--- config.mk ---
export PLATFORM = ihp-sg13g2
export DESIGN_NAME = tabla_sweep_ctrl_flat
export DESIGN_NICKNAME = d
export VERILOG_FILES = /design/src/rtl/tabla_sweep_ctrl_if.sv /design/src/rtl/tabla_sweep_ctrl.sv /design/src/flat_wrapper.sv
export SDC_FILE = /design/constraint.sdc
export NUM_CORES = 1
export LEC_CHECK = 0
export BUFFER_PORTS_ARGS = -buffer_cell sg13g2_buf_4
export CAP_MARGIN = 15
export CORE_MARGIN = 18
export CORE_UTILIZATION = 30
export CTS_CLUSTER_DIAMETER = 60
export DETAILED_ROUTE_END_ITERATION = 12
export PLACE_DENSITY_LB_ADDON = 0.08
export SYNTH_ARGS = -nofsm -noshare
export SYNTH_HDL_FRONTEND = slang
export SYNTH_SLANG_ARGS = --single-unit
--- constraint.sdc ---
create_clock -name clk -period 1.1 [get_ports clk]
set_input_delay 0.11 -clock clk [delete_from_list [all_inputs] [get_ports clk]]
set_output_delay 0.11 -clock clk [all_outputs]
set_load 0.05 [all_outputs]
--- src/rtl/tabla_sweep_ctrl_if.sv ---
// Bus between the sweep sequencer and its user: control, function-block drive/sense, result.
// The slave modport is the sequencer's view; master is the view of whoever drives start.
interface tabla_sweep_ctrl_if #(
    parameter int unsigned N_IN = 3
) ();
    localparam int unsigned ROWS = 1 << N_IN;

    logic              start;
    logic [N_IN-1:0]   abc;
    logic              y;
    logic              busy;
    logic              done;
    logic [ROWS-1:0]   result;
    logic [ROWS-1:0]   expected;
    logic              mismatch;
    logic [N_IN-1:0]   err_row;

    modport slave (
        input  start,
        input  y,
        input  expected,
        output abc,
        output busy,
        output done,
        output result,
        output mismatch,
        output err_row
    );

    modport master (
        output start,
        output y,
        output expected,
        input  abc,
        input  busy,
        input  done,
        input  result,
        input  mismatch,
        input  err_row
    );
endinterface

--- src/rtl/tabla_sweep_ctrl.sv ---
// Walks a truth-table block through every row, captures y per row into result.
// Define TABLA_SWEEP_COMPARE_EN to build the result-vs-expected compare (mismatch/err_row).
module tabla_sweep_ctrl #(
    parameter int unsigned N_IN   = 3,
    parameter int unsigned SETTLE = 1
) (
    input logic               clk,
    input logic               reset,
    tabla_sweep_ctrl_if.slave bus
);
    localparam int unsigned   ROWS     = 1 << N_IN;
    localparam logic [N_IN:0] ROW_LAST = (N_IN + 1)'(ROWS - 1);
    localparam logic [3:0]    SETTLE_W = 4'(SETTLE);

    typedef enum logic [1:0] {StIdle, StDrive, StSample, StFinish} state_e;

    state_e          state_q, state_d;
    logic [N_IN:0]   row_q, row_d;
    logic [3:0]      settle_q, settle_d;
    logic [ROWS-1:0] result_q, result_d;
    logic            cmp_clear;
    logic            cmp_load;

    always_ff @(posedge clk) begin
        if (reset) begin
            state_q  <= StIdle;
            row_q    <= '0;
            settle_q <= '0;
            result_q <= '0;
        end else begin
            state_q  <= state_d;
            row_q    <= row_d;
            settle_q <= settle_d;
            result_q <= result_d;
        end
    end

    always_comb begin
        state_d   = state_q;
        row_d     = row_q;
        settle_d  = settle_q;
        result_d  = result_q;
        cmp_clear = 1'b0;
        cmp_load  = 1'b0;
        unique case (state_q)
            StIdle: begin
                if (bus.start) begin
                    state_d   = StDrive;
                    row_d     = '0;
                    settle_d  = SETTLE_W;
                    result_d  = '0;
                    cmp_clear = 1'b1;
                end
            end
            StDrive: begin
                settle_d = settle_q - 4'd1;
                // <= guards against a zero count ever stalling the sweep
                if (settle_q <= 4'd1) begin
                    state_d = StSample;
                end
            end
            StSample: begin
                result_d[row_q[N_IN-1:0]] = bus.y;
                if (row_q == ROW_LAST) begin
                    state_d  = StFinish;
                    cmp_load = 1'b1;
                end else begin
                    row_d    = row_q + (N_IN + 1)'(1);
                    settle_d = SETTLE_W;
                    state_d  = StDrive;
                end
            end
            StFinish: begin
                state_d = StIdle;
            end
            default: begin
                state_d = StIdle;
            end
        endcase
    end

    assign bus.busy   = (state_q == StDrive) || (state_q == StSample);
    assign bus.done   = (state_q == StFinish);
    assign bus.abc    = bus.busy ? row_q[N_IN-1:0] : '0;
    assign bus.result = result_q;

`ifdef TABLA_SWEEP_COMPARE_EN
    logic [ROWS-1:0] diff;
    logic [N_IN-1:0] err_row_d;
    logic            mismatch_q;
    logic [N_IN-1:0] err_row_q;

    // Compare against result_d so the last captured row counts and the outputs are valid in FINISH
    assign diff = result_d ^ bus.expected;

    always_comb begin
        err_row_d = '0;
        for (int r = int'(ROWS) - 1; r >= 0; r--) begin
            if (diff[r]) begin
                err_row_d = N_IN'(r);
            end
        end
    end

    always_ff @(posedge clk) begin
        if (reset || cmp_clear) begin
            mismatch_q <= 1'b0;
            err_row_q  <= '0;
        end else if (cmp_load) begin
            mismatch_q <= |diff;
            err_row_q  <= err_row_d;
        end
    end

    assign bus.mismatch = mismatch_q;
    assign bus.err_row  = err_row_q;
`else
    logic unused_cmp;
    assign unused_cmp   = ^{bus.expected, cmp_clear, cmp_load};
    assign bus.mismatch = 1'b0;
    assign bus.err_row  = '0;
`endif
endmodule
--- src/flat_wrapper.sv ---
// flat-port wrapper written by rule: the top's interface ports become plain ports
module tabla_sweep_ctrl_flat 
#(
    parameter int unsigned N_IN   = 3,
    parameter int unsigned SETTLE = 1
)
  (clk, reset, bus_start, bus_y, bus_expected, bus_abc, bus_busy, bus_done, bus_result, bus_mismatch, bus_err_row);
  tabla_sweep_ctrl_if #(.N_IN(N_IN)) bus_i ();
  input logic clk;
  input logic reset;
  input wire logic [$bits(bus_i.start)-1:0] bus_start;
  input wire logic [$bits(bus_i.y)-1:0] bus_y;
  input wire logic [$bits(bus_i.expected)-1:0] bus_expected;
  output wire logic [$bits(bus_i.abc)-1:0] bus_abc;
  output wire logic [$bits(bus_i.busy)-1:0] bus_busy;
  output wire logic [$bits(bus_i.done)-1:0] bus_done;
  output wire logic [$bits(bus_i.result)-1:0] bus_result;
  output wire logic [$bits(bus_i.mismatch)-1:0] bus_mismatch;
  output wire logic [$bits(bus_i.err_row)-1:0] bus_err_row;
  assign bus_i.start = bus_start;
  assign bus_i.y = bus_y;
  assign bus_i.expected = bus_expected;
  assign bus_abc = bus_i.abc;
  assign bus_busy = bus_i.busy;
  assign bus_done = bus_i.done;
  assign bus_result = bus_i.result;
  assign bus_mismatch = bus_i.mismatch;
  assign bus_err_row = bus_i.err_row;
  tabla_sweep_ctrl #(.N_IN(N_IN), .SETTLE(SETTLE)) u_core (.clk(clk), .reset(reset), .bus(bus_i));
endmodule
; After elaboration in Yosys (flattened, before gate mapping)
; Cells that the tools add are included.
[op_classes]
mul = 0
reduce_logical = 9
n_addsub = 2
n_bitwise = 0
magnitude_cmp = 3
eq_ne = 7
mux = 16
shifts = 0
n_div = 0
[op_table]
columns = cell, count
row1 = 4-bit two-way mux, 4
row2 = 8-bit one-hot mux with 2 select lines, 1
row3 = 4-bit one-hot mux with 3 select lines, 1
row4 = 8-bit bitwise mux, 1
row5 = 8-bit two-way mux, 1
row6 = 2-bit one-hot mux with 4 select lines, 1
row7 = 4-bit one-hot mux with 2 select lines, 1
row8 = 2-bit two-way mux, 3
row9 = 3-bit AND reduction, 2
row10 = 4-bit by 1-bit adder with 4-bit output (second input constant), 1
row11 = 2-bit == test (second input constant), 2
row12 = 4-bit by 3-bit == test with 1-bit output (second input constant), 1
row13 = 4-bit by 1-bit <= comparator with 1-bit output (second input constant), 1
row14 = 3-bit by 4-bit < comparator with 1-bit output (second input constant), 1
row15 = 2-bit != test (second input constant), 2
row16 = 2-bit AND reduction, 2
row17 = 4-bit by 1-bit subtractor with 4-bit output (second input constant), 1
row18 = 1-bit demux with 3-bit select, 1
row19 = 3-bit by 1-bit >= comparator with 1-bit output (second input constant), 1
row20 = 3-bit two-way mux, 1
row21 = 3-bit nonzero test, 1
row22 = 2-bit by 1-bit == test with 1-bit output (second input constant), 1
row23 = 2-bit zero test, 1
row24 = 2-bit by 1-bit != test with 1-bit output (second input constant), 1
row25 = 4 further kinds, 4
[word_totals]
elab_cells = 41
memories = 0
out_inout_bits = 17
latch_bits = 0
ff_bits = 18
ramBits = 0
romBits = 0
in_bits = 12

; Logic depth before layout (Yosys ltp)
; Gate-level depths: netlist of run 1.
[depth]
word_depth = 6
ltp_mapped = 5
mapped_depth_nobuf = 4

; Worst setup path after synthesis of run 1
; OpenSTA, ideal clock, no wires.
[synth_path]
path_type = register to output
start = reg u_core.state_q[0]
end = out bus_abc[0]
setup_slack_ns = 0.028
t_required_ns = 0.990
stages_incl_launch_ff = 5
n_path_buf = 0
arrival_time_ns = 0.962
cell_sequence = dfrbpq_1 > inv_1 > nor2_1 > or2_1 > and2_1
[synth_via]
elab_chain_cells = 3
word_cells_on_any_way = 4
[synth_rtl]
columns = element, line
row1 = start: declaration, tabla_sweep_ctrl.sv:17  ; state_e state_q, state_d;
row2 = start signal: assignment, tabla_sweep_ctrl.sv:26  ; state_q <= StIdle;
row3 = start signal: assignment, tabla_sweep_ctrl.sv:31  ; state_q <= state_d;
row4 = 2-bit by 1-bit == test with 1-bit output or 2-bit == test (tied branches), tabla_sweep_ctrl.sv:82  ; assign bus.busy = (state_q == StDrive) || (state_q == StSample);
row5 = 1-bit logical OR *, tabla_sweep_ctrl.sv:82
row6 = named net bus_busy, flat_wrapper.sv:15  ; output wire logic [$bits(bus_i.busy)-1:0] bus_busy;
row7 = 3-bit two-way mux *, tabla_sweep_ctrl.sv:84  ; assign bus.abc = bus.busy ? row_q[N_IN-1:0] : '0;
row8 = end: declaration, flat_wrapper.sv:14  ; output wire logic [$bits(bus_i.abc)-1:0] bus_abc;
; The timed path passes the listed nets; every way through them passes the cells marked *.

; Worst setup path in the final report of run 1
[layout_path]
start = reg u_core.state_q[1]
end = out bus_busy
[layout_via]
elab_chain_cells = 2
word_cells_on_any_way = 3
[layout_rtl]
columns = element, line
row1 = 2-bit by 1-bit == test with 1-bit output or 2-bit == test (tied branches), tabla_sweep_ctrl.sv:82
row2 = 1-bit logical OR *, tabla_sweep_ctrl.sv:82
row3 = end: declaration, flat_wrapper.sv:15
; Mark *: on every way between the ends. The rest lies on a longest branch, timed or not.

==> results of run 1 <==
where the power goes:
| group | switching (mW) | internal (mW) |
|---|---|---|
| Combinational | 0.118 | 0.0825 |
| Clock | 0.166 | 0.173 |
| Sequential | 0.0154 | 0.915 |
logic make-up after synthesis:
group,share of synthesized area [%]
xor+xnor,0.7519
flops,45.68
buf+inv,7.237
simple gates,26.41
compound gates,19.17
other cells,0.7519
worst paths after layout:
kind	to	slack, ps	depth (start not counted)	start
worst max-delay path	bus_busy	50	6	u_core.state_q[1]
worst min-delay path	u_core.row_q[2]	80	2	reset
worst max register to register	u_core.settle_q[2]	150	7	u_core.state_q[1]
worst min register to register	u_core.row_q[3]	310	2	u_core.row_q[3]
per-stage QoR:
| step | cells | util [%] | setup TNS [ps] |
|---|---|---|---|
| 6_report | 182 | 41.48 | 0 |
| 5_1_grt | 182 | 41.48 | -6.104 |
| 4_1_cts | 179 | 40.81 | 0 |
| 3_5_place_dp | 170 | 38.55 | 0 |
| 3_3_place_gp | 170 | 38.55 | 0 |
| 2_1_floorplan | 150 | - | 0 |
flip-flops by register name, indices dropped and copies added (netlist names):
register / cells
u_core.state_q: 2
u_core.settle_q: 4
u_core.row_q: 4
u_core.bus.result: 8
layout make-up:
| class | instances | share of cell area [%] |
|---|---|---|
| clock inverters | 2 | 0.4357 |
| flip-flops and latches | 18 | 35.44 |
| tie cells | 22 | 6.391 |
| inverters | 5 | 1.162 |
| multi-input cells | 94 | 36.09 |
| clock buffers | 5 | 2.905 |
| repair buffers | 36 | 17.57 |
what timing repair did:
item,4_1_cts,5_1_grt
hold buffers,0,0
pin swaps,1,2
setup buffers,2,3
setup endpoints to repair,4,4
resized for setup,7,3
per-layer routing:
layer | global-route usage [%] | up-vias | share of wire, % | routed length [um]
Metal4 | 0 | 0 | 0.73 | 27
Metal1 | - | 532 | - | -
Metal3 | 5.641 | 6 | 40 | 1473
Metal5 | 0 | - | 0 | 0
Metal2 | 11.01 | 413 | 59 | 2180
worst max-delay path, stage by stage (launching register included):
cell      delay (ps)
dfrbpq_2         200
buf_8             90
buf_8             70
nor2_2            50
or2_1            110
buf_1            100
buf_4            130
cell usage in the layout, fill, tap and decap left out, drive strengths merged, types with 3 or more instances in the layout:
cell type	Yosys	layout
tiehi	1	18
nand2b	10	10
a21oi	16	16
and2	7	7
a221oi	3	3
o21ai	18	18
dfrbpq	18	18
buf	11	41
tielo	1	4
nor2b	13	13
or2	4	4
nor3	6	6
nor2	6	6
inv	5	7
==> flow_metrics.py, run 1 <==
metrics = {
    "synth": {
        "ys_ff_latch": 18,
        "ys_types": 25,
        "yosysWarnings": 1,
        "synth_area_leaders": "dfrbpq_1 (46%), o21ai_1 (8.5%), a21oi_1 (7.0%), nor2b_1 (6.1%), nand2b_1 (4.2%)",
        "synth_cells": 130,
        "synth_ff_type": "dfrbpq_1",
        "avgSynthCellArea_um2": 14.85,
        "synth_top_area_cell": "dfrbpq_1",
        "ys_seq_area_share_pct": 45.68,
        "syn-cell-area_um2": 1931,
        "synth_top_area_share_pct": 45.68,
        "ys_top_cells_by_count": "dfrbpq_1 (18), o21ai_1 (18), a21oi_1 (15), nor2b_1 (13)",
    },
    "floorplan": {
        "die_area_um2": 13510,
        "start_util_pct": 32.05,
        "fp-row-count": 20,
        "die_x_um": 116.2,
        "io_pins": 29,
        "die_h_um": 116.2,
        "core_area_um2": 6024,
        "taps": 0,
    },
    "clock_tree": {
        "cts_buffers": 5,
        "htree_levels": 2,
        "clock_latency_ps": 190,
        "cts_root_buf": "buf_4",
        "cts_tree": "built",
        "cts_buffer_depth": 2,
        "cts.clk_slew.worst_paths_ps": 40,
        "clkSinkCount": 18,
    },
    "cells_and_area": {
        "drive_gt1_share_pct": 17.03,
        "n_antenna_cell": 0,
        "final_cell_area_um2": 2498,
        "regArea_um2": 885.4,
        "multiInputGateArea_um2": 901.8,
        "syn_to_final_growth_pct": 29.42,
        "nets": 194,
        "num-fill-cells": 408,
    },
    "sta": {
        "slew_viol_final": 0,
        "fin_crit_ps": 1052,
        "period_share_pct": 95.61,
        "max_freq_mhz": 950.9,
        "whs_ps": 82.27,
        "drv_fanout": 0,
        "setup_viol": 0,
        "worst_pin_slew_ps": 276.0,
        "setup_ws_ps": 48.34,
        "slew_headroom_pct": 88.99,
        "hold_viol_final": 0,
        "fin_worst_skew_ps": 3.674,
    },
    "worst_setup_path": {
        "path_class": "reg -> out",
        "cp_max_fo": 7,
        "critPathArrivalTime_ps": 940,
        "worst_setup_path_end_kind": "output pin",
        "critPathRequiredTime_ps": 990,
        "cp-start-kind": "register",
    },
    "pwr": {
        "power_density_nw_per_um2": 588.2,
        "leakagePower_nw": 228.5,
        "peakVddDrop_mv": 5.176,
        "total_power_mw": 1.470,
    },
    "global_route": {
        "grtUsageTotal_pct": 3.984,
        "antenna_found_initial": 0,
        "grt_max_degree": 9,
        "grt_pass1_vias": 966,
        "grt.overflow.total": 0,
        "grt_pass1_wl_mm": 5.832,
    },
    "placement": {
        "hpwl_mm": 2.852,
        "placedInstanceArea_um2": 2322,
        "post-place-ws_ps": 61.53,
        "buffer_ports.inserted": 16,
        "gp_congestion": 0.4974,
    },
    "min_path": {
        "hp-class": "in -> reg",
    },
    "drt": {
        "drc_errors": 0,
        "wl_per_cell_um": 20.23,
        "routed_via_density": 5.225,
        "ant_nets": 0,
        "num_vias": 951,
        "finalWirelength_mm": 3.681,
        "drt-pass1-iter-count": 4,
        "drt_iter0_markers": 80,
    },
    "status": {
        "status": "finished clean",
    },
    "job": {
        "cap_violations": 0,
    },
}
(Power assumes the default switching activity.)
==> run 2: changes to the inputs <==
--- a/config.mk
+++ b/config.mk
@@ -7,11 +7,14 @@
 export LEC_CHECK = 0
 export BUFFER_PORTS_ARGS = -buffer_cell sg13g2_buf_4
 export CAP_MARGIN = 15
+export CELL_PAD_IN_SITES_DETAIL_PLACEMENT = 2
+export CELL_PAD_IN_SITES_GLOBAL_PLACEMENT = 2
 export CORE_MARGIN = 18
 export CORE_UTILIZATION = 30
 export CTS_CLUSTER_DIAMETER = 60
 export DETAILED_ROUTE_END_ITERATION = 12
 export PLACE_DENSITY_LB_ADDON = 0.08
+export REMOVE_ABC_BUFFERS = 1
 export SYNTH_ARGS = -nofsm -noshare
 export SYNTH_HDL_FRONTEND = slang
 export SYNTH_SLANG_ARGS = --single-unit
==> run 2 against run 1 <==
Against the previous run: sequential cell count stayed put; design area is 2.8% lower; via count is 3.8% higher; worst hold slack better by 36 ps; largest cell class unchanged; sequential share of layout area is 1.0 points higher; die area stayed put.
==> flow_metrics.py, run 2 (synthesized netlist as in run 1, its figures left out) <==
metrics = {
    "status": {
        "status": "finished clean",
    },
    "worst_setup_path": {
        "slowest_delay_ps": 220,
        "path_class": "reg -> out",
        "worstPathCellList": "buf_2 -> nor2_2 -> or2_1 -> and2_1 -> buf_4",
        "reg2regPathDepth": 5,
        "cp_top_family": "simple AND/OR/NAND/NOR gates",
        "reg2reg_slack_ps": 130,
        "cp-start-kind": "register",
        "rr_startpoint": "u_core.row_q[0]",
        "cp_max_fo": 8,
        "crit_slowest_cell": "dfrbpq_2",
        "r2r_end": "u_core.row_q[2]",
        "timing.critical_path.buf_inv": 2,
        "critPathRequiredTime_ps": 990,
        "worst_setup_path_end_kind": "output pin",
        "critPathArrivalTime_ps": 920,
    },
    "sta": {
        "hold_viol_final": 0,
        "drv_fanout": 0,
        "fin_crit_ps": 1030,
        "worst_pin_slew_ps": 272.9,
        "fin_worst_skew_ps": 3.218,
        "setup_viol": 0,
        "period_share_pct": 93.67,
        "slew_viol_final": 0,
        "max_freq_mhz": 970.5,
        "rsz0062_at_grt": "false",
        "slew_headroom_pct": 89.12,
        "tns_ps": 0,
    },
    "floorplan": {
        "start_util_pct": 32.05,
        "taps": 0,
        "fp-row-count": 20,
        "io_pins": 29,
        "core_area_um2": 6024,
        "die_area_um2": 13510,
        "die_h_um": 116.2,
        "die_x_um": 116.2,
    },
    "clock_tree": {
        "cts.clk_slew.worst_paths_ps": 40,
        "clkSinkCount": 18,
        "cts-hold-fix-buffers": 0,
        "htree_levels": 2,
        "cts_buffers": 5,
        "cts_root_buf": "buf_4",
        "clock_latency_ps": 190,
        "cts_buffer_depth": 2,
        "cts_tree": "built",
    },
    "pwr": {
        "leakagePower_nw": 228.7,
        "switching_share_pct": 21.04,
        "pwr-share-clk_pct": 23.5,
        "p_int_mw": 1.159,
        "power_density_nw_per_um2": 604.9,
        "total_power_mw": 1.469,
        "pwr-share-comb_pct": 13.0,
        "power_frac_seq_pct": 63.5,
        "peakVddDrop_mv": 2.318,
        "p_switching_mw": 0.3090,
    },
    "global_route": {
        "grt_pass1_wl_mm": 7.120,
        "grt.overflow.total": 0,
        "grt_pass1_vias": 1098,
        "grt_max_degree": 9,
        "grtUsageTotal_pct": 4.686,
        "antenna_found_initial": 0,
    },
    "cells_and_area": {
        "nets": 192,
        "syn_to_final_growth_pct": 25.75,
        "final_common_cell": "buf_4",
        "final_cell_mix": "buf_4 (21), o21ai_1 (18), tiehi (18)",
        "largest_register_ffs": 8,
        "final_cell_area_um2": 2428,
        "n_antenna_cell": 0,
        "drive_gt1_share_pct": 17.22,
        "utilization_pct": 40.30,
    },
    "drt": {
        "dr.max_layer_used": "Metal4",
        "drt-pass1-iter-count": 4,
        "wl_metal2_mm": 2.576,
        "num_vias": 987,
        "wl_per_cell_um": 23.94,
        "ant_nets": 0,
        "route.metal3.wl_mm": 1.708,
        "finalWirelength_mm": 4.310,
        "routed_via_density": 5.483,
        "drc_errors": 0,
        "wl_metal4_um": 24,
        "drt_iter0_markers": 78,
    },
    "min_path": {
        "min_path_cells": 3,
        "min_from": "bus_y",
        "whs_endpoint": "u_core.bus.result[7]",
        "hp-class": "in -> reg",
    },
    "placement": {
        "placedInstanceArea_um2": 2301,
        "hpwl_mm": 3.287,
        "buffer_ports.inserted": 16,
        "gp_congestion": 0.4569,
    },
    "job": {
        "cap_violations": 0,
    },
}
run 2: area by class of cell:
class / count / area [um2]
Tie cell: 22 / 159.7
Inverter: 5 / 29.03
Fill cell: 426 / 3596
Clock buffer: 5 / 72.58
Clock inverter: 2 / 10.89
Sequential cell: 18 / 885.4
Timing Repair Buffer: 34 / 368.3
Multi-Input combinational cell: 94 / 901.8
run 2: worst max-delay path by stage:
stage,start,depth (start not counted),end,slack [ps]
after global routing,u_core.state_q[1],4,bus_abc[2],1
after floorplan,u_core.state_q[0],4,bus_abc[0],-100
after global placement,u_core.state_q[0],5,u_core.settle_q[2],120
final,u_core.state_q[1],5,bus_abc[1],70
after CTS,u_core.state_q[0],5,bus_abc[1],30
after detailed placement,u_core.state_q[0],5,u_core.settle_q[2],110
run 2: power groups by stage:
stage / sequential [mW] / clock [mW] / combinational (mW)
5_1_grt: 0.935 / 0.390 / 0.212
4_1_cts: 0.932 / 0.361 / 0.186
3_3_place_gp: 0.940 / 0 / 0.177
6_report: 0.933 / 0.345 / 0.191
2_1_floorplan: 0.943 / 0 / 0.116
3_5_place_dp: 0.941 / 0 / 0.181
run 2: routing by layer:
layer   vias to the layer above  track usage [%]
Metal5                        -                0
Metal4                        0                0
Metal3                        4            6.551
Metal2                      452            13.06
Metal1                      531                -
run 2: repair_timing:
| item | CTS | global route |
|---|---|---|
| endpoints found under the hold margin | 0 | 0 |
| setup buffers | 1 | 3 |
| gates cloned | 0 | 0 |
| gates resized for setup | 4 | 2 |
| pin swaps | 1 | 1 |
| setup endpoints to repair | 3 | 4 |
run 2: tightest hold or removal path, delay by kind of cell:
kind | cells | cell delay [ps]
buffers and inverters | 1 | 60
and+or+nand+nor | 1 | 50
AOI/OAI and AO/OA | 1 | 50
run 2: per-stage QoR:
step / hold slack, ps / instances / setup slack (ps)
finish: 118.7 / 180 / 69.61
global placement: 283.8 / 169 / 125.0
CTS: 117.4 / 177 / 33.25
global route: 118.9 / 180 / 0.9742
floorplan: 159.9 / 139 / -103.6
detailed placement: 303.1 / 169 / 107.4
==> run 3: changes to the inputs <==
--- a/config.mk
+++ b/config.mk
@@ -5,6 +5,7 @@
 export SDC_FILE = /design/constraint.sdc
 export NUM_CORES = 1
 export LEC_CHECK = 0
+export ABC_CLOCK_PERIOD_IN_PS = 900
 export BUFFER_PORTS_ARGS = -buffer_cell sg13g2_buf_4
 export CAP_MARGIN = 15
 export CELL_PAD_IN_SITES_DETAIL_PLACEMENT = 2
==> constraint.sdc (replaced) <==
create_clock -name clk -period 0.9 [get_ports clk]
set_input_delay 0.09 -clock clk [delete_from_list [all_inputs] [get_ports clk]]
set_output_delay 0.09 -clock clk [all_outputs]
set_load 0.05 [all_outputs]
==> run 3 against run 2 <==
Against the previous run: the flow now finishes with violations (setup timing); wire length up 6.5%; core utilization up 4.2 points; critical path depth unchanged; critical path type unchanged; critical endpoint is now bus_abc[2]; largest cell class unchanged; largest power group unchanged; highest routed layer unchanged.
==> flow_metrics.py, run 3 (synthesized netlist as in run 1, its figures left out) <==
metrics = {
    "drt": {
        "ant_nets": 0,
        "drt-pass1-iter-count": 4,
        "wl_per_cell_um": 23.65,
        "route.metal3.wl_mm": 1.872,
        "drc_errors": 0,
        "routed_via_density": 5.381,
        "finalWirelength_mm": 4.589,
        "num_vias": 1044,
        "drt_iter0_markers": 60,
        "wl_metal4_um": 20,
        "wl_metal2_mm": 2.696,
    },
    "clock_tree": {
        "cts_buffer_depth": 2,
        "htree_levels": 2,
        "cts.clk_slew.worst_paths_ps": 40,
        "cts_root_buf": "buf_4",
        "clock_latency_ps": 190,
        "clkSinkCount": 18,
        "cts-hold-fix-buffers": 0,
        "cts_buffers": 5,
        "cts_tree": "built",
    },
    "worst_setup_path": {
        "r2r_end": "u_core.settle_q[1]",
        "reg2regPathDepth": 6,
        "path_class": "reg -> out",
        "crit_slowest_cell": "dfrbpq_2",
        "cp_max_fo": 4,
        "rr_startpoint": "u_core.state_q[1]",
        "slowest_delay_ps": 200,
        "reg2reg_slack_ps": -90,
        "cp-start-kind": "register",
        "worstPathCellList": "buf_2 -> nor2b_2 -> or2_1 -> and2_1 -> buf_8",
        "worst_setup_path_end_kind": "output pin",
        "critPathRequiredTime_ps": 810,
        "cp_top_family": "simple AND/OR/NAND/NOR gates",
        "critPathArrivalTime_ps": 900,
        "timing.critical_path.buf_inv": 2,
    },
    "cells_and_area": {
        "largest_register_ffs": 8,
        "nets": 206,
        "final_cell_mix": "buf_1 (19), o21ai_1 (18), buf_4 (18), tiehi (18), dfrbpq_1 (16)",
        "utilization_pct": 44.52,
        "n_antenna_cell": 0,
        "drive_gt1_share_pct": 25.26,
        "final_common_cell": "buf_1",
        "syn_to_final_growth_pct": 38.91,
    },
    "global_route": {
        "grt.overflow.total": 0,
        "grt_pass1_vias": 1160,
        "grt_max_degree": 9,
        "grtUsageTotal_pct": 4.985,
        "antenna_found_initial": 0,
        "grt_pass1_wl_mm": 7.452,
    },
    "status": {
        "status": "finished, violations left",
        "violations": "setup timing",
    },
    "pwr": {
        "leakagePower_nw": 220.2,
        "power_density_nw_per_um2": 690.1,
        "peakVddDrop_mv": 5.945,
    },
    "sta": {
        "hold_viol_final": 0,
        "worst_pin_slew_ps": 165.4,
        "drv_fanout": 0,
        "rsz0062_at_grt": "true",
        "fin_crit_ps": 994.3,
        "setup_viol": 17,
        "slew_viol_final": 0,
        "max_freq_mhz": 1006,
        "whs_ps": 96.07,
        "period_share_pct": 110.5,
        "slew_headroom_pct": 93.40,
        "fin_worst_skew_ps": 4.921,
        "setup_ws_ps": -94.34,
    },
    "placement": {
        "gp_congestion": 0.4567,
        "buffer_ports.inserted": 16,
        "hpwl_mm": 3.415,
    },
    "floorplan": {
        "die_area_um2": 13510,
        "io_pins": 29,
        "die_x_um": 116.2,
        "die_h_um": 116.2,
        "fp-row-count": 20,
        "core_area_um2": 6024,
        "taps": 0,
        "start_util_pct": 32.05,
    },
    "job": {
        "cap_violations": 0,
    },
    "min_path": {
        "hp-class": "in -> reg",
        "whs_endpoint": "u_core.bus.result[7]",
        "min_from": "bus_y",
        "min_path_cells": 3,
    },
}
run 3: how the worst max path moves through the flow:
stage	slack, ps	endpoint	cells past startpoint	from
floorplan	-280	bus_abc[0]	4	u_core.state_q[0]
global placement	-30	bus_abc[2]	5	u_core.state_q[1]
detailed placement	-70	bus_abc[2]	5	u_core.state_q[1]
CTS	-70	bus_abc[1]	5	u_core.state_q[1]
global route	-160	bus_abc[0]	5	u_core.state_q[1]
finish	-90	bus_abc[2]	5	u_core.state_q[1]
run 3: worst reg2reg max path, delay by kind of cell, from the launching register on:
kind                   cells  stage delay [ps]
AO/OA/AOI/OAI              2              230
AND/OR/NAND/NOR            1              150
buffers and inverters      3              280
flip-flops                 1              200
run 3: power breakdown:
group,total (mW),switching (mW),internal (mW)
Clock,0.408,0.197,0.211
Sequential,1.13,0.0167,1.12
Combinational,0.307,0.170,0.137
Total,1.85,0.384,1.47
run 3: what timing repair did:
item | in CTS | in global routing
endpoints found under the hold margin | 0 | 0
setup endpoints to repair | 21 | 22
gates cloned | 0 | 0
gates resized for setup | 19 | 9
pin swaps | 3 | 13
setup buffers | 5 | 3
run 3: layout make-up:
| class | count | area (um2) |
|---|---|---|
| fill | 414 | 3342 |
| multi-input combinational | 94 | 936.2 |
| sequential | 18 | 885.4 |
| timing repair buffer | 48 | 587.9 |
| tie | 22 | 159.7 |
| clock buffer | 5 | 72.58 |
| inverter | 5 | 29.03 |
| clock inverter | 2 | 10.89 |
run 3: per-stage QoR:
stage / worst slack (ps) / instances / total power, mW / area, um2 / setup TNS [ps]
after global routing: -161.4 / 194 / 1.938 / 2682 / -2214
after floorplan: -283.6 / 139 / 1.294 / 1963 / -1078
after detailed placement: -73.95 / 180 / 1.399 / 2408 / -656.8
after global placement: -33.93 / 180 / 1.391 / 2408 / -181.3
final: -94.34 / 194 / 1.851 / 2682 / -924.2
after CTS: -74.19 / 191 / 1.846 / 2609 / -528.0
run 3: per-layer routing:
| layer | global-route usage [%] | share of wire, % |
|---|---|---|
| Metal4 | 0 | 0.44 |
| Metal3 | 7.252 | 41 |
| Metal5 | 0 | 0 |
| Metal2 | 13.51 | 59 |
